$ cat config.mk
export PLATFORM = asap7
export DESIGN_NAME = cdb_arbiter_flat
export DESIGN_NICKNAME = d
export VERILOG_FILES = /design/src/rtl/cdb_arbiter_if.sv /design/src/rtl/cdb_arbiter.sv /design/src/flat_wrapper.sv
export SDC_FILE = /design/constraint.sdc
export NUM_CORES = 1
export LEC_CHECK = 0
export ABC_AREA = 1
export BUFFER_PORTS_ARGS = -buffer_cell BUFx2_ASAP7_75t_R
export CORE_MARGIN = 1
export CORE_UTILIZATION = 45
export CORNER = WC
export DETAILED_ROUTE_END_ITERATION = 12
export MAX_ROUTING_LAYER = M5
export PLACE_DENSITY = 0.67
export SETUP_SLACK_MARGIN = 10.0
export SLEW_MARGIN = 15
export SYNTH_ARGS = -nofsm -noshare
export SYNTH_HDL_FRONTEND = slang
export SYNTH_SLANG_ARGS = --single-unit
$ cat constraint.sdc
# times in ps, capacitances in fF
create_clock -name clock -period 570 [get_ports clock]
set_input_delay 114 -clock clock [delete_from_list [all_inputs] [get_ports clock]]
set_output_delay 114 -clock clock [all_outputs]
set_load 5 [all_outputs]
$ cat src/rtl/cdb_arbiter_if.sv
// Common-data-bus arbitration bundle: requester side (master) and arbiter side (slave).
interface cdb_arbiter_if #(
    parameter int REQUESTERS = 4
);
    logic [REQUESTERS-1:0] request;
    logic                  flush;
    logic [7:0]            select_0;
    logic [7:0]            select_1;
    logic [REQUESTERS-1:0] grant;
    logic                  busy;

    modport master (
        output request, flush,
        input  select_0, select_1, grant, busy
    );

    modport slave (
        input  request, flush,
        output select_0, select_1, grant, busy
    );
endinterface

$ cat src/rtl/cdb_arbiter.sv
// Two-bus common-data-bus arbiter: aged requesters first, then round-robin,
// with one-cycle registered grants and a mandatory gap between transfers.
module cdb_arbiter #(
    parameter int REQUESTERS = 4,
    parameter int MAX_WAIT   = 7
) (
    input  logic         clock,
    input  logic         reset,
    cdb_arbiter_if.slave bus
);
    localparam int IDX_W  = (REQUESTERS > 2) ? $clog2(REQUESTERS) : 1;
    localparam int CNT_W  = $clog2(REQUESTERS + 1);
    localparam int WAIT_W = ($clog2(MAX_WAIT + 1) > 3) ? $clog2(MAX_WAIT + 1) : 3;
    localparam logic [WAIT_W-1:0] WAIT_MAX  = WAIT_W'(MAX_WAIT);
    localparam logic [IDX_W:0]    REQ_COUNT = (IDX_W + 1)'(REQUESTERS);
    localparam logic [CNT_W-1:0]  BUS_COUNT = CNT_W'(2);
    localparam logic [7:0]        IDLE_SEL  = 8'hFF;

    logic [REQUESTERS-1:0] eligible_s;
    logic [REQUESTERS-1:0] aged_s;
    logic [REQUESTERS-1:0] chosen_s;
    logic [REQUESTERS-1:0] grant_r;
    logic [IDX_W-1:0]      rr_ptr_r;
    logic [IDX_W-1:0]      rr_next_s;
    logic [IDX_W-1:0]      rr_last_s;
    logic [IDX_W-1:0]      idx_s;
    logic [IDX_W:0]        sum_s;
    logic [IDX_W-1:0]      win0_s;
    logic [IDX_W-1:0]      win1_s;
    logic                  win0_v_s;
    logic                  win1_v_s;
    logic                  rr_hit_s;
    logic [CNT_W-1:0]      elig_cnt_s;
    logic [WAIT_W-1:0]     wait_r      [REQUESTERS];
    logic [WAIT_W-1:0]     wait_next_s [REQUESTERS];
    logic [7:0]            select_0_r;
    logic [7:0]            select_1_r;
    logic                  busy_r;

    // Winner selection: aged requesters by index, then round-robin from rr_ptr.
    always_comb begin
        eligible_s = bus.request & ~grant_r;
        aged_s     = {REQUESTERS{1'b0}};
        chosen_s   = {REQUESTERS{1'b0}};
        win0_s     = {IDX_W{1'b0}};
        win1_s     = {IDX_W{1'b0}};
        win0_v_s   = 1'b0;
        win1_v_s   = 1'b0;
        rr_hit_s   = 1'b0;
        rr_last_s  = rr_ptr_r;
        rr_next_s  = rr_ptr_r;
        sum_s      = {(IDX_W + 1){1'b0}};
        idx_s      = {IDX_W{1'b0}};
        elig_cnt_s = {CNT_W{1'b0}};
        for (int i = 0; i < REQUESTERS; i++) begin
            aged_s[i]  = eligible_s[i] && (wait_r[i] == WAIT_MAX);
            elig_cnt_s = elig_cnt_s + CNT_W'(eligible_s[i]);
        end
        for (int i = 0; i < REQUESTERS; i++) begin
            if (aged_s[i] && !win1_v_s) begin
                chosen_s[i] = 1'b1;
                if (win0_v_s) begin
                    win1_v_s = 1'b1;
                    win1_s   = IDX_W'(i);
                end else begin
                    win0_v_s = 1'b1;
                    win0_s   = IDX_W'(i);
                end
            end else begin
                chosen_s[i] = chosen_s[i];
            end
        end
        for (int k = 0; k < REQUESTERS; k++) begin
            sum_s = {1'b0, rr_ptr_r} + (IDX_W + 1)'(k);
            idx_s = (sum_s >= REQ_COUNT) ? IDX_W'(sum_s - REQ_COUNT) : IDX_W'(sum_s);
            if (eligible_s[idx_s] && !chosen_s[idx_s] && !win1_v_s) begin
                chosen_s[idx_s] = 1'b1;
                rr_hit_s        = 1'b1;
                rr_last_s       = idx_s;
                if (win0_v_s) begin
                    win1_v_s = 1'b1;
                    win1_s   = idx_s;
                end else begin
                    win0_v_s = 1'b1;
                    win0_s   = idx_s;
                end
            end else begin
                chosen_s[idx_s] = chosen_s[idx_s];
            end
        end
        sum_s = {1'b0, rr_last_s} + {{IDX_W{1'b0}}, 1'b1};
        if (rr_hit_s) begin
            rr_next_s = (sum_s >= REQ_COUNT) ? {IDX_W{1'b0}} : IDX_W'(sum_s);
        end else begin
            rr_next_s = rr_ptr_r;
        end
    end

    // Wait counters: count losing eligible cycles, saturate at the aging threshold.
    always_comb begin
        for (int i = 0; i < REQUESTERS; i++) begin
            wait_next_s[i] = wait_r[i];
            if (chosen_s[i] || !bus.request[i]) begin
                wait_next_s[i] = {WAIT_W{1'b0}};
            end else if (eligible_s[i] && (wait_r[i] != WAIT_MAX)) begin
                wait_next_s[i] = wait_r[i] + WAIT_W'(1);
            end else begin
                wait_next_s[i] = wait_r[i];
            end
        end
    end

    // Decision registers; flush idles the buses but keeps the round-robin position.
    always_ff @(posedge clock or posedge reset) begin
        if (reset) begin
            select_0_r <= IDLE_SEL;
            select_1_r <= IDLE_SEL;
            grant_r    <= {REQUESTERS{1'b0}};
            busy_r     <= 1'b0;
            rr_ptr_r   <= {IDX_W{1'b0}};
            for (int i = 0; i < REQUESTERS; i++) begin
                wait_r[i] <= {WAIT_W{1'b0}};
            end
        end else if (bus.flush) begin
            select_0_r <= IDLE_SEL;
            select_1_r <= IDLE_SEL;
            grant_r    <= {REQUESTERS{1'b0}};
            busy_r     <= 1'b0;
            rr_ptr_r   <= rr_ptr_r;
            for (int i = 0; i < REQUESTERS; i++) begin
                wait_r[i] <= {WAIT_W{1'b0}};
            end
        end else begin
            select_0_r <= win0_v_s ? {{(8 - IDX_W){1'b0}}, win0_s} : IDLE_SEL;
            select_1_r <= win1_v_s ? {{(8 - IDX_W){1'b0}}, win1_s} : IDLE_SEL;
            grant_r    <= chosen_s;
            busy_r     <= (elig_cnt_s > BUS_COUNT);
            rr_ptr_r   <= rr_next_s;
            for (int i = 0; i < REQUESTERS; i++) begin
                wait_r[i] <= wait_next_s[i];
            end
        end
    end

    assign bus.select_0 = select_0_r;
    assign bus.select_1 = select_1_r;
    assign bus.grant    = grant_r;
    assign bus.busy     = busy_r;
endmodule

$ cat src/flat_wrapper.sv
// flat-port wrapper written by rule: the top's interface ports become plain ports
module cdb_arbiter_flat 
#(
    parameter int REQUESTERS = 4,
    parameter int MAX_WAIT   = 7
)
  (clock, reset, bus_request, bus_flush, bus_select_0, bus_select_1, bus_grant, bus_busy);
  cdb_arbiter_if #(.REQUESTERS(REQUESTERS)) bus_i ();
  input  logic clock;
  input  logic reset;
  input wire logic [$bits(bus_i.request)-1:0] bus_request;
  input wire logic [$bits(bus_i.flush)-1:0] bus_flush;
  output wire logic [$bits(bus_i.select_0)-1:0] bus_select_0;
  output wire logic [$bits(bus_i.select_1)-1:0] bus_select_1;
  output wire logic [$bits(bus_i.grant)-1:0] bus_grant;
  output wire logic [$bits(bus_i.busy)-1:0] bus_busy;
  assign bus_i.request = bus_request;
  assign bus_i.flush = bus_flush;
  assign bus_select_0 = bus_i.select_0;
  assign bus_select_1 = bus_i.select_1;
  assign bus_grant = bus_i.grant;
  assign bus_busy = bus_i.busy;
  cdb_arbiter #(.REQUESTERS(REQUESTERS), .MAX_WAIT(MAX_WAIT)) u_core (.clock(clock), .reset(reset), .bus(bus_i));
endmodule
# Word-level counts from Yosys, hierarchy flattened
# Index checks and enable logic that the tools add are counted.
# word_totals
output_inout_bits	21
reg_bits	35
# classes
reduce_logical	45
order_cmp	14
addsub	15
bitwise	7
mux	113
n_eq_ne	8
# op_table
cell	n
two-way mux 2 bit	35
two-way mux 1 bit	44
two-way mux 8 bit	4
two-way mux 3 bit	8
logical AND 1 bit	22
two-way mux 4 bit	5
binary-select mux 1 bit (select 2 bit)	8
bitwise mux 4 bit	4
bitwise OR 4 bit	4
zero test 1 bit	14
adder 3 x 1 -> 3 bit, second input constant	4
equality test 3 bit, second input constant	4
greater-or-equal comparator 3 bit, second input constant	4
< comparator 2 x 3 -> 1 bit, second input constant	4
two-way mux 12 bit	1
inequality test 3 bit, second input constant	4
nonzero test 3 bit	4
demux 1 bit (select 2 bit)	4
greater-or-equal comparator 2 x 1 -> 1 bit, second input constant	4
subtractor 2 x 1 -> 2 bit, second input constant	4
adder 2 x 1 -> 3 bit, second input constant	2
adder 2 x 2 -> 3 bit, second input constant	2
adder 3 x 1 -> 3 bit	2
bitwise AND 4 bit	1
other kinds (7)	10

# Longest topological paths before layout
# Gate-level depths: netlist (run 1).
# depth
word_depth	39
mapped_depth	18
ltp_nobuf	16

# Least setup slack after synthesis (run 1)
# No wires, ideal clock.
# synth_timing
path_kind	flip-flop to flip-flop
start	reg u_core.wait_r[9] (netlist bit)
end	reg u_core.wait_r[4] (netlist bit)
setup_time_ps	36.0
t_arrival_ps	613.8
stages_incl_launch_ff	16
setup_slack_ps	-79.8
period_less_slack_ps	649.8
n_path_buf	1
path_cell_list	DFFASRHQNx1 > NOR2x2 > NAND2x1 > NOR2x1 > NAND2x1 > OAI21x1 > AOI211x1 > AOI21x1 > OAI21x1 > NOR2x2 > BUFx12f > AOI21x1 > OAI21x1 > NOR2x2 > NAND3x1 > NAND2x2
# synth_via
elab_chain_len	38
# synth_lines
item	line	text
from (decl)	cdb_arbiter.sv:34	logic [WAIT_W-1:0] wait_r [REQUESTERS];
from (signal, indexed assignment)	cdb_arbiter.sv:122	wait_r[i] <= {WAIT_W{1'b0}};
from (signal, indexed assignment)	cdb_arbiter.sv:131	wait_r[i] <= {WAIT_W{1'b0}};
from (signal, indexed assignment)	cdb_arbiter.sv:140	wait_r[i] <= wait_next_s[i];
equality test 3 bit (*)	cdb_arbiter.sv:56	aged_s[i] = eligible_s[i] && (wait_r[i] == WAIT_MAX);
logical AND 1 bit (*)	cdb_arbiter.sv:56	
two-way mux 1 bit (*)	cdb_arbiter.sv:60	if (aged_s[i] && !win1_v_s) begin
two-way mux 1 bit	cdb_arbiter.sv:62	if (win0_v_s) begin
two-way mux 1 bit	cdb_arbiter.sv:60	
zero test 1 bit	cdb_arbiter.sv:60	
logical AND 1 bit	cdb_arbiter.sv:60	
two-way mux 1 bit	cdb_arbiter.sv:60	
[... 21 more ...]	-	
binary-select mux 1 bit (select 2 bit)	cdb_arbiter.sv:76, cdb_arbiter.sv:88	
two-way mux 1 bit (not written as such)	cdb_arbiter.sv:76, cdb_arbiter.sv:88	
zero test 1 bit	cdb_arbiter.sv:76	if (eligible_s[idx_s] && !chosen_s[idx_s] && !win1_v_s) begin
logical AND 1 bit (2 in series)	cdb_arbiter.sv:76	
two-way mux 4 bit (*)	cdb_arbiter.sv:76	
logical OR 1 bit (*)	cdb_arbiter.sv:103	if (chosen_s[i] || !bus.request[i]) begin
two-way mux 3 bit	cdb_arbiter.sv:103	
two-way mux 12 bit	cdb_arbiter.sv:124	end else if (bus.flush) begin
# Every way passes the cells marked *; elsewhere a longest branch is shown, timed or not. The select of a mux whose other input is x is not followed.
# A chain may end at the register's enable or synchronous reset.

# Final worst setup path (run 1)
# layout_timing
start	reg u_core.wait_r[6] (netlist bit)
end	reg u_core.wait_r[4] (netlist bit)
# layout_via
elab_chain_len	36
# layout_lines
item	line
equality test 3 bit (*)	cdb_arbiter.sv:56
logical AND 1 bit (*)	cdb_arbiter.sv:56
two-way mux 1 bit	cdb_arbiter.sv:60
zero test 1 bit	cdb_arbiter.sv:60
logical AND 1 bit	cdb_arbiter.sv:60
two-way mux 1 bit	cdb_arbiter.sv:60
zero test 1 bit	cdb_arbiter.sv:60
logical AND 1 bit	cdb_arbiter.sv:60
[... 19 more ...]	-
binary-select mux 1 bit (select 2 bit)	cdb_arbiter.sv:76, cdb_arbiter.sv:88
two-way mux 1 bit (not written as such)	cdb_arbiter.sv:76, cdb_arbiter.sv:88
zero test 1 bit	cdb_arbiter.sv:76
logical AND 1 bit (2 in series)	cdb_arbiter.sv:76
two-way mux 4 bit (*)	cdb_arbiter.sv:76
logical OR 1 bit (*)	cdb_arbiter.sv:103
two-way mux 3 bit	cdb_arbiter.sv:103
two-way mux 12 bit	cdb_arbiter.sv:124
# Marks and branches as above.

==> metrics.cfg, run 1 <==
[outcome]
status=finished with violations
violations=setup timing

[critical_path]
path_common_cell=AOI21x1
critPathKind=flip-flop to flip-flop
rrSetupSlack_ps=-79
crit_fanout=6
cp-end-kind=flip-flop
crit_chain=NOR2x1 > NAND2x1 > NOR2x2 > AOI21x1 > BUFx6f > OA21x2 > AOI21x1 > INVx3 > OAI21x1 > AOI21x1 > NAND2x2 > OAI21x1 > NOR2x2 > NAND3x1 > NAND2x2
arrival_ps=704
cpLargestDelayFamily=simple AND/OR/NAND/NOR gates
cp-start-kind=flip-flop
slowest_delay_ps=134
critical-path-slowest-cell=DFFASRHQNx1
crit_buf_inv=2
crit_required_ps=624

[drt]
first_iter_violations=58
drc=0
vias=3209
viasPerCell=5.79
drt-total-wl_um=825
firstDrtPassIters=3
routedWlPerCell_um=1.49
ant_nets=0

[clock_tree]
cts_num_sinks=25
cts-root-buf=BUFx2
path_clk_slew_ps=65
cts_max_path_buffers=2
numCtsBuffers=3
cts_hold_buf=0
cts_tree=built
clk_latency_ps=78
cts_htree_levels=1

[place]
dpl.hpwl_um=688
gp_congestion=0.617
port_buffers=27
post-place-cells=528

[sta]
hold_viol=0
slew_headroom_pct=36.8
rsz0062_at_grt=true
tightest_slew_ps=202
clock.fmax_mhz=1540
setup-violations-final=23
finalCriticalPeriod_ps=649
fin_worst_skew_ps=10.4
drv_slew=0
layout_setup_ws_ps=-79.3
fin_crit_sh_pct=114

[yosys]
yosys-top-cells-area=DFFASRHQNx1 24%, AOI21x1 8.2%, OAI21x1 7.6%
ys_seq_area_share_pct=23.8
yosysTopAreaCellShare_pct=23.8
synth_most_common_cell=INVx1
ys_ff_latch=25
synthCells=322
synthTopCellsByCount=50 x INVx1, 28 x AOI21x1, 26 x OAI21x1
async_flop_share_pct=100
avgSynthCellArea_um2=0.124
netlist_area_um2=39.8
ys.flop_type=DFFASRHQNx1
yosys.area.top_type=DFFASRHQNx1
synth_cell_types=35
ys_warn_count=1

[pwr]
max-vdd-ir-drop_mv=3.71
leakagePower_nw=639
power.density_nw_per_um2=10300
total_power_uw=557

[global_routing]
grt_overflow=0
grt_start_max_net_pins=15
first_global_vias=3138
grt_usage_pct=10.2
grt_first_pass_wirelength_um=1380

[die]
num_rows=34
start_util_pct=46.4
die-width_um=11.4
dieArea_um2=130
die_h_um=11.4
core_um2=85.8
ios=28

[finish]
layout.nets=495
synthToLayoutAreaGrowth_pct=35.7
drive_gt1_share_pct=49.0
fin_cells=554
antennaDiodeCount=0
fin_util_pct=63.0

[job]
drv_cap=0

[worst_hold_path]
hold_class=input pin to asynchronous set/reset pin

## sequential cells by signal (all words and copies together), names as in the netlist
signal               flops
u_core.bus.select_0      3
u_core.bus.busy          1
u_core.bus.select_1      3
u_core.rr_ptr_r          2
u_core.bus.grant         4
u_core.wait_r           12
## where the power goes
part	total [mW]	internal [mW]	switching, mW
registers	0.0567	0.0500	0.00662
logic	0.478	0.212	0.265
clock network	0.0230	0.0101	0.0129
## placed cells by master, fill, tap and decap left out, types with 2 or more instances in the layout
master	n
BUFx2	123
INVx1	48
AOI21x1	28
OAI21x1	26
DFFASRHQNx1	25
TIEHIx1	25
NOR2x1	21
NAND2x1	20
OA21x2	20
BUFx3	19
NOR2x2	14
NAND2x2	13
NAND3x1	13
BUFx6f	13
AO21x1	12
AND2x2	10
AND3x1	8
OR3x1	8
INVx3	7
XOR2x2	6
NOR3x1	5
INVx2	4
AOI22x1	4
AND2x4	2
NOR3x2	2
AOI211x1	2
## per-layer routing
| layer | up-vias | routed length [um] | global-route usage (%) |
|---|---|---|---|
| M7 | - | 0 | - |
| M6 | 0 | 0 | - |
| M5 | 0 | 21 | 1.83 |
| M4 | 21 | 59 | 1.14 |
| M3 | 143 | 436 | 17.5 |
| M2 | 1716 | 308 | 17.3 |
| M1 | 1329 | - | - |
## final timing paths
kind,from,endpoint,cells past startpoint
setup / recovery,u_core.wait_r[6],u_core.wait_r[4],15
hold / removal,reset,u_core.bus.grant[1],2
setup reg to reg,u_core.wait_r[6],u_core.wait_r[4],15
hold reg to reg,u_core.wait_r[2],u_core.wait_r[2],4
max in group asynchronous,reset,u_core.wait_r[3],3
min in group clock,bus_flush,u_core.wait_r[3],4
## timing repair
item	CTS	global route
setup buffers	12	10
gates resized for setup	10	7
pin swaps	21	29
setup endpoints to repair	23	23
hold endpoints to repair	0	0
cloned	1	0
## final cells by class
| type | instances | area [um2] |
|---|---|---|
| tie cells | 25 | 1.09 |
| inverters | 60 | 2.93 |
| clock buffers | 4 | 0.423 |
| fillers | 471 | 31.8 |
| flip-flops and latches | 25 | 9.48 |
| repair buffers | 152 | 12.3 |
| multi-input cells | 220 | 25.8 |
| well taps | 68 | 1.98 |
## through the flow
step	area [um2]	hold WS [ps]	worst slack (ps)	setup TNS [ps]
after floorplan	41.0	113	-74.3	-984
after global placement	51.1	140	-86.6	-1628
after detailed placement	51.1	143	-95.2	-1765
after CTS	53.0	76.6	-73.7	-1307
after global routing	54.0	73.1	-102	-1945
final	54.0	74.2	-79.3	-1442
## logic make-up (layout without fill, tap and decap cells)
| kind of cell | after synthesis | in the layout | synth area share [%] |
|---|---|---|---|
| simple gates | 117 | 118 | 33.9 |
| compound gates | 95 | 95 | 27.0 |
| buf+inv | 77 | 216 | 12.2 |
| flops | 25 | 25 | 23.8 |
| xor+xnor | 6 | 6 | 2.42 |
| fa+ha+maj | 1 | 1 | 0.513 |
| other cells | 1 | 25 | 0.110 |
No activity file was read; power rests on OpenSTA's default activity.
==> inputs of run 2 (changes only) <==
PLACE_DENSITY = 0.64   (was 0.67)
clock period = 670 ps   (was 570 ps; I/O delays follow)
==> run 2 against run 1 <==
  * Register-to-register slack improved by 100 ps
  * Total power fell by 21%
  * Final area fell by 6.3%
  * Clock power fell by 18%
  * Worst hold slack improved by 26 ps
  * Global-route usage fell by 0.96 points
  * Routed wire length fell by 7.9%
  * The flow now finishes without violations
  * Count of clock-buffer cells in the layout did not move
  * First-iteration DRC count fell by 8.6%
==> metrics.cfg, run 2 (synthesis results as in run 1) <==
[finish]
drive_gt1_share_pct=44.4
largest_register_ffs=12
synthToLayoutAreaGrowth_pct=27.2
antennaDiodeCount=0
finalInstanceArea_um2=50.6
layout.nets=455
num-fill-cells=505
final_cell_mix=93 x BUFx2, 48 x INVx1, 28 x AOI21x1, 26 x OAI21x1
final_common_cell=BUFx2
regMostFlops=u_core.wait_r

[die]
core_um2=85.8
die-width_um=11.4
ios=28
dieArea_um2=130
die_h_um=11.4
num_rows=34
start_util_pct=46.4

[clock_tree]
path_clk_slew_ps=68
cts_hold_buf=0
cts_max_path_buffers=2
cts_htree_levels=1
clk_latency_ps=75
cts_tree=built
cts_num_sinks=25
numCtsBuffers=3
cts-root-buf=BUFx2

[critical_path]
crit_chain=BUFx3 > NOR3x2 > NAND2x2 > BUFx6f > NAND3x2 > AOI211x1 > AOI21x1 > BUFx3 > INVx2 > AOI21x1 > OAI21x1 > NOR2x2 > OAI21x1 > AND2x2 > AOI21x1
crit_buf_inv=4
critical-path-slowest-cell=DFFASRHQNx1
path_common_cell=AOI21x1
slowest_delay_ps=117
cpLargestDelayFamily=compound AO/OA/AOI/OAI gates
r2r_cells=15
cp.depth=15
critPathKind=flip-flop to flip-flop
cp-start-kind=flip-flop
cp-end-kind=flip-flop
arrival_ps=697
crit_fanout=6
crit_required_ps=719

[global_routing]
grt_start_max_net_pins=26
grt_overflow=0
grt_usage_pct=9.26
grt_first_pass_wirelength_um=1240
first_global_vias=2647

[pwr]
p_clk_share_pct=4.3
max-vdd-ir-drop_mv=3.07
power.density_nw_per_um2=8660
power.switching_uw=232
p_seq_share_pct=11.3
leakagePower_nw=571
p_sw_share_pct=52.9
internal_power_uw=206
power_frac_comb_pct=84.4

[sta]
rsz0062_at_grt=true
tightest_slew_ps=181
hold_viol=0
fin_worst_skew_ps=8.96
drv_slew=0
whs_ps=101
fin_crit_sh_pct=96.7
clock.fmax_mhz=1540
slew_headroom_pct=43.5
finalCriticalPeriod_ps=648
setup-violations-final=0

[worst_hold_path]
min_path_cells=4
hold_class=input pin to flip-flop

[job]
drv_cap=0

[drt]
vias=2987
first_iter_violations=53
viasPerCell=5.81
firstDrtPassIters=4
ant_nets=0
routedWlPerCell_um=1.48
drt-total-wl_um=760
drc=0

[place]
dpl.hpwl_um=633
gp_congestion=0.611
placed_area_um2=46.5
port_buffers=27

[outcome]
status=complete, no violations

-- run 2: cell types whose count changed in the layout (fill, tap and decap cells not counted), sizes merged --
cell / previous run / this run
BUF: 156 / 116
-- run 2: tightest hold or removal path, cell delays in order --
cell and delay, ps:
BUFx2 22, AOI21x1 20, AOI21x1 22, NOR2x2 13
-- run 2: power by group through the flow --
stage               clock network, mW  logic [mW]  registers, mW
floorplan                           0       0.294         0.0505
global placement                    0       0.338         0.0529
detailed placement                  0       0.340         0.0530
CTS                            0.0196       0.345         0.0514
global route                   0.0205       0.388         0.0500
finish                         0.0189       0.370         0.0494
-- run 2: worst paths after layout --
kind,start,end,slack [ps]
max reg2reg,u_core.wait_r[7],u_core.rr_ptr_r[1],22
max in group asynchronous,reset,u_core.bus.select_1[0],461
min reg2reg,u_core.wait_r[5],u_core.wait_r[5],123
max,u_core.wait_r[7],u_core.rr_ptr_r[1],22
min in group asynchronous,reset,u_core.wait_r[4],112
min,bus_flush,u_core.wait_r[3],101
-- run 2: metal layers --
| layer | track usage, % | up-vias | wire (um) |
|---|---|---|---|
| M1 | - | 1248 | - |
| M2 | 17.6 | 1630 | 318 |
| M3 | 14.4 | 97 | 382 |
| M4 | 0.842 | 12 | 44 |
| M5 | 1.59 | 0 | 14 |
| M6 | - | 0 | 0 |
| M7 | - | - | 0 |
-- run 2: metrics by stage --
stage / setup slack (ps) / cells / setup TNS, ps / util, % / power [mW]
floorplan: 8.62 / 346 / 0 / - / 0.345
global placement: -30.8 / 474 / -383 / 54.2 / 0.391
detailed placement: -35.8 / 474 / -456 / 54.2 / 0.393
CTS: 8.10 / 487 / 0 / 55.5 / 0.416
global route: -3.28 / 514 / -6.44 / 59.0 / 0.459
finish: 22.4 / 514 / 0 / 59.0 / 0.438
-- run 2: cell type report --
class                      instances  area [um2]  area share [%]
tie                               25        1.09            2.16
multi-input combinational        220        25.8            51.0
timing repair buffer             112        8.92            17.6
clock buffer                       4       0.423           0.835
tap                               68        1.98            3.92
sequential                        25        9.48            18.7
inverter                          60        2.90            5.73
-- run 2: timing repair --
item                       4_1_cts  5_1_grt
pin swaps                        2       28
resized for setup                1       17
cloned                           0        1
setup endpoints to repair        8       19
hold endpoints to repair         0        0
setup buffers                    9       26
==> inputs of run 3 (changes only) <==
clock period = 760 ps   (was 670 ps; I/O delays follow)
==> run 3 against run 2 <==
  * Register-to-register slack improved by 27 ps
  * Combinational power fell by 25%
  * Highest routed layer unchanged
  * Total power shrank 22%
==> metrics.cfg, run 3 (synthesis results as in run 1) <==
[sta]
rsz0062_at_grt=false
setup_tns_ps=0
finalCriticalPeriod_ps=711
tightest_slew_ps=153
slew_headroom_pct=52.3
hold_viol=0
clock.fmax_mhz=1410
fin_crit_sh_pct=93.5
layout_setup_ws_ps=49.5
setup-violations-final=0
drv_slew=0
fin_worst_skew_ps=11.7

[clock_tree]
cts_num_sinks=25
cts_htree_levels=1
cts_hold_buf=0
clk_latency_ps=77
cts_setup_buffers=0
ctsResizeCount=0
path_clk_slew_ps=61
cts_max_path_buffers=2
cts-root-buf=BUFx2
cts_tree=built
numCtsBuffers=3

[pwr]
power.density_nw_per_um2=7700
max-vdd-ir-drop_mv=2.17
leakagePower_nw=435

[finish]
antennaDiodeCount=0
synthToLayoutAreaGrowth_pct=11.3
drive_gt1_share_pct=31.9
num-fill-cells=461
layout.nets=382
final_common_cell=INVx1
largest_register_ffs=12
finalInstanceArea_um2=44.3
regMostFlops=u_core.wait_r
final_cell_mix=50 x INVx1, 40 x BUFx2, 28 x AOI21x1, 26 x OAI21x1

[critical_path]
r2r-start=u_core.rr_ptr_r[0]
crit_end=u_core.wait_r[4]
crit_fanout=10
slowest_delay_ps=136
crit_required_ps=813
cp.depth=15
cpLargestDelayFamily=simple AND/OR/NAND/NOR gates
cp-start-kind=flip-flop
crit_start=u_core.rr_ptr_r[0]
path_common_cell=NOR2x2
critPathKind=flip-flop to flip-flop
r2r_cells=15
worst_r2r_endpoint=u_core.wait_r[4]
rrSetupSlack_ps=49
crit_buf_inv=3
crit_chain=BUFx2 > NOR2x2 > NOR2x2 > INVx3 > NAND2x1 > OA21x2 > AOI21x1 > INVx3 > OAI21x1 > NOR2x2 > AOI21x1 > OAI21x1 > NOR2x2 > NAND3x1 > NAND2x2
cp-end-kind=flip-flop
critical-path-slowest-cell=DFFASRHQNx1
arrival_ps=763

[drt]
drc=0
ant_nets=0
routedWlPerCell_um=1.63
firstDrtPassIters=3
drt-total-wl_um=718
viasPerCell=6.20
vias=2735
first_iter_violations=69

[place]
dpl.hpwl_um=617
gp_congestion=0.596
port_buffers=27
placed_area_um2=43.6
place_ws_ps=5.34

[global_routing]
first_global_vias=2518
grt_usage_pct=8.95
grt_start_max_net_pins=17
grt_first_pass_wirelength_um=1200
grt_overflow=0

[die]
die-width_um=11.4
core_um2=85.8
die_h_um=11.4
dieArea_um2=130
num_rows=34
ios=28
start_util_pct=46.4

[worst_hold_path]
hold_class=input pin to asynchronous set/reset pin

[job]
drv_cap=0

[outcome]
status=complete, no violations

[run 3: how the worst min path moves through the flow]
stage	endpoint	cells after the start
2_1_floorplan	u_core.wait_r[11]	1
3_3_place_gp	u_core.wait_r[11]	1
3_5_place_dp	u_core.wait_r[11]	1
4_1_cts	u_core.wait_r[3]	4
5_1_grt	u_core.bus.select_0[6]	2
6_report	u_core.bus.select_1[6]	2
[run 3: report_power, final]
part,total (mW),switching [mW],internal (mW)
Sequential,0.0474,0.00980,0.0375
Clock,0.0168,0.00922,0.00753
Combinational,0.277,0.173,0.103
Total,0.341,0.192,0.148
[run 3: through the flow]
stage          power, mW  util [%]  hold WS, ps  std cells
3_5_place_dp       0.326      50.9          120        435
2_1_floorplan      0.304         -          113        346
6_report           0.341      51.6         90.9        441
3_3_place_gp       0.325      50.9          120        435
5_1_grt            0.357      51.6         90.8        441
4_1_cts            0.343      51.3          115        439
[run 3: final cells by class]
class,instances,area [um2],share of cell area (%)
Clock buffer,4,0.423,0.955
Inverter,60,2.87,6.48
Multi-Input combinational cell,219,25.4,57.3
Sequential cell,25,9.48,21.4
Tap cell,68,1.98,4.48
Tie cell,25,1.09,2.47
Timing Repair Buffer,40,3.05,6.88
[run 3: routing by layer]
| layer | track usage (%) | routed length, um | share of wire [%] |
|---|---|---|---|
| M7 | - | 0 | 0 |
| M6 | - | 0 | 0 |
| M5 | 1.52 | 13 | 1.8 |
| M4 | 0.842 | 53 | 7.4 |
| M3 | 14.2 | 361 | 50 |
| M2 | 16.6 | 290 | 40 |
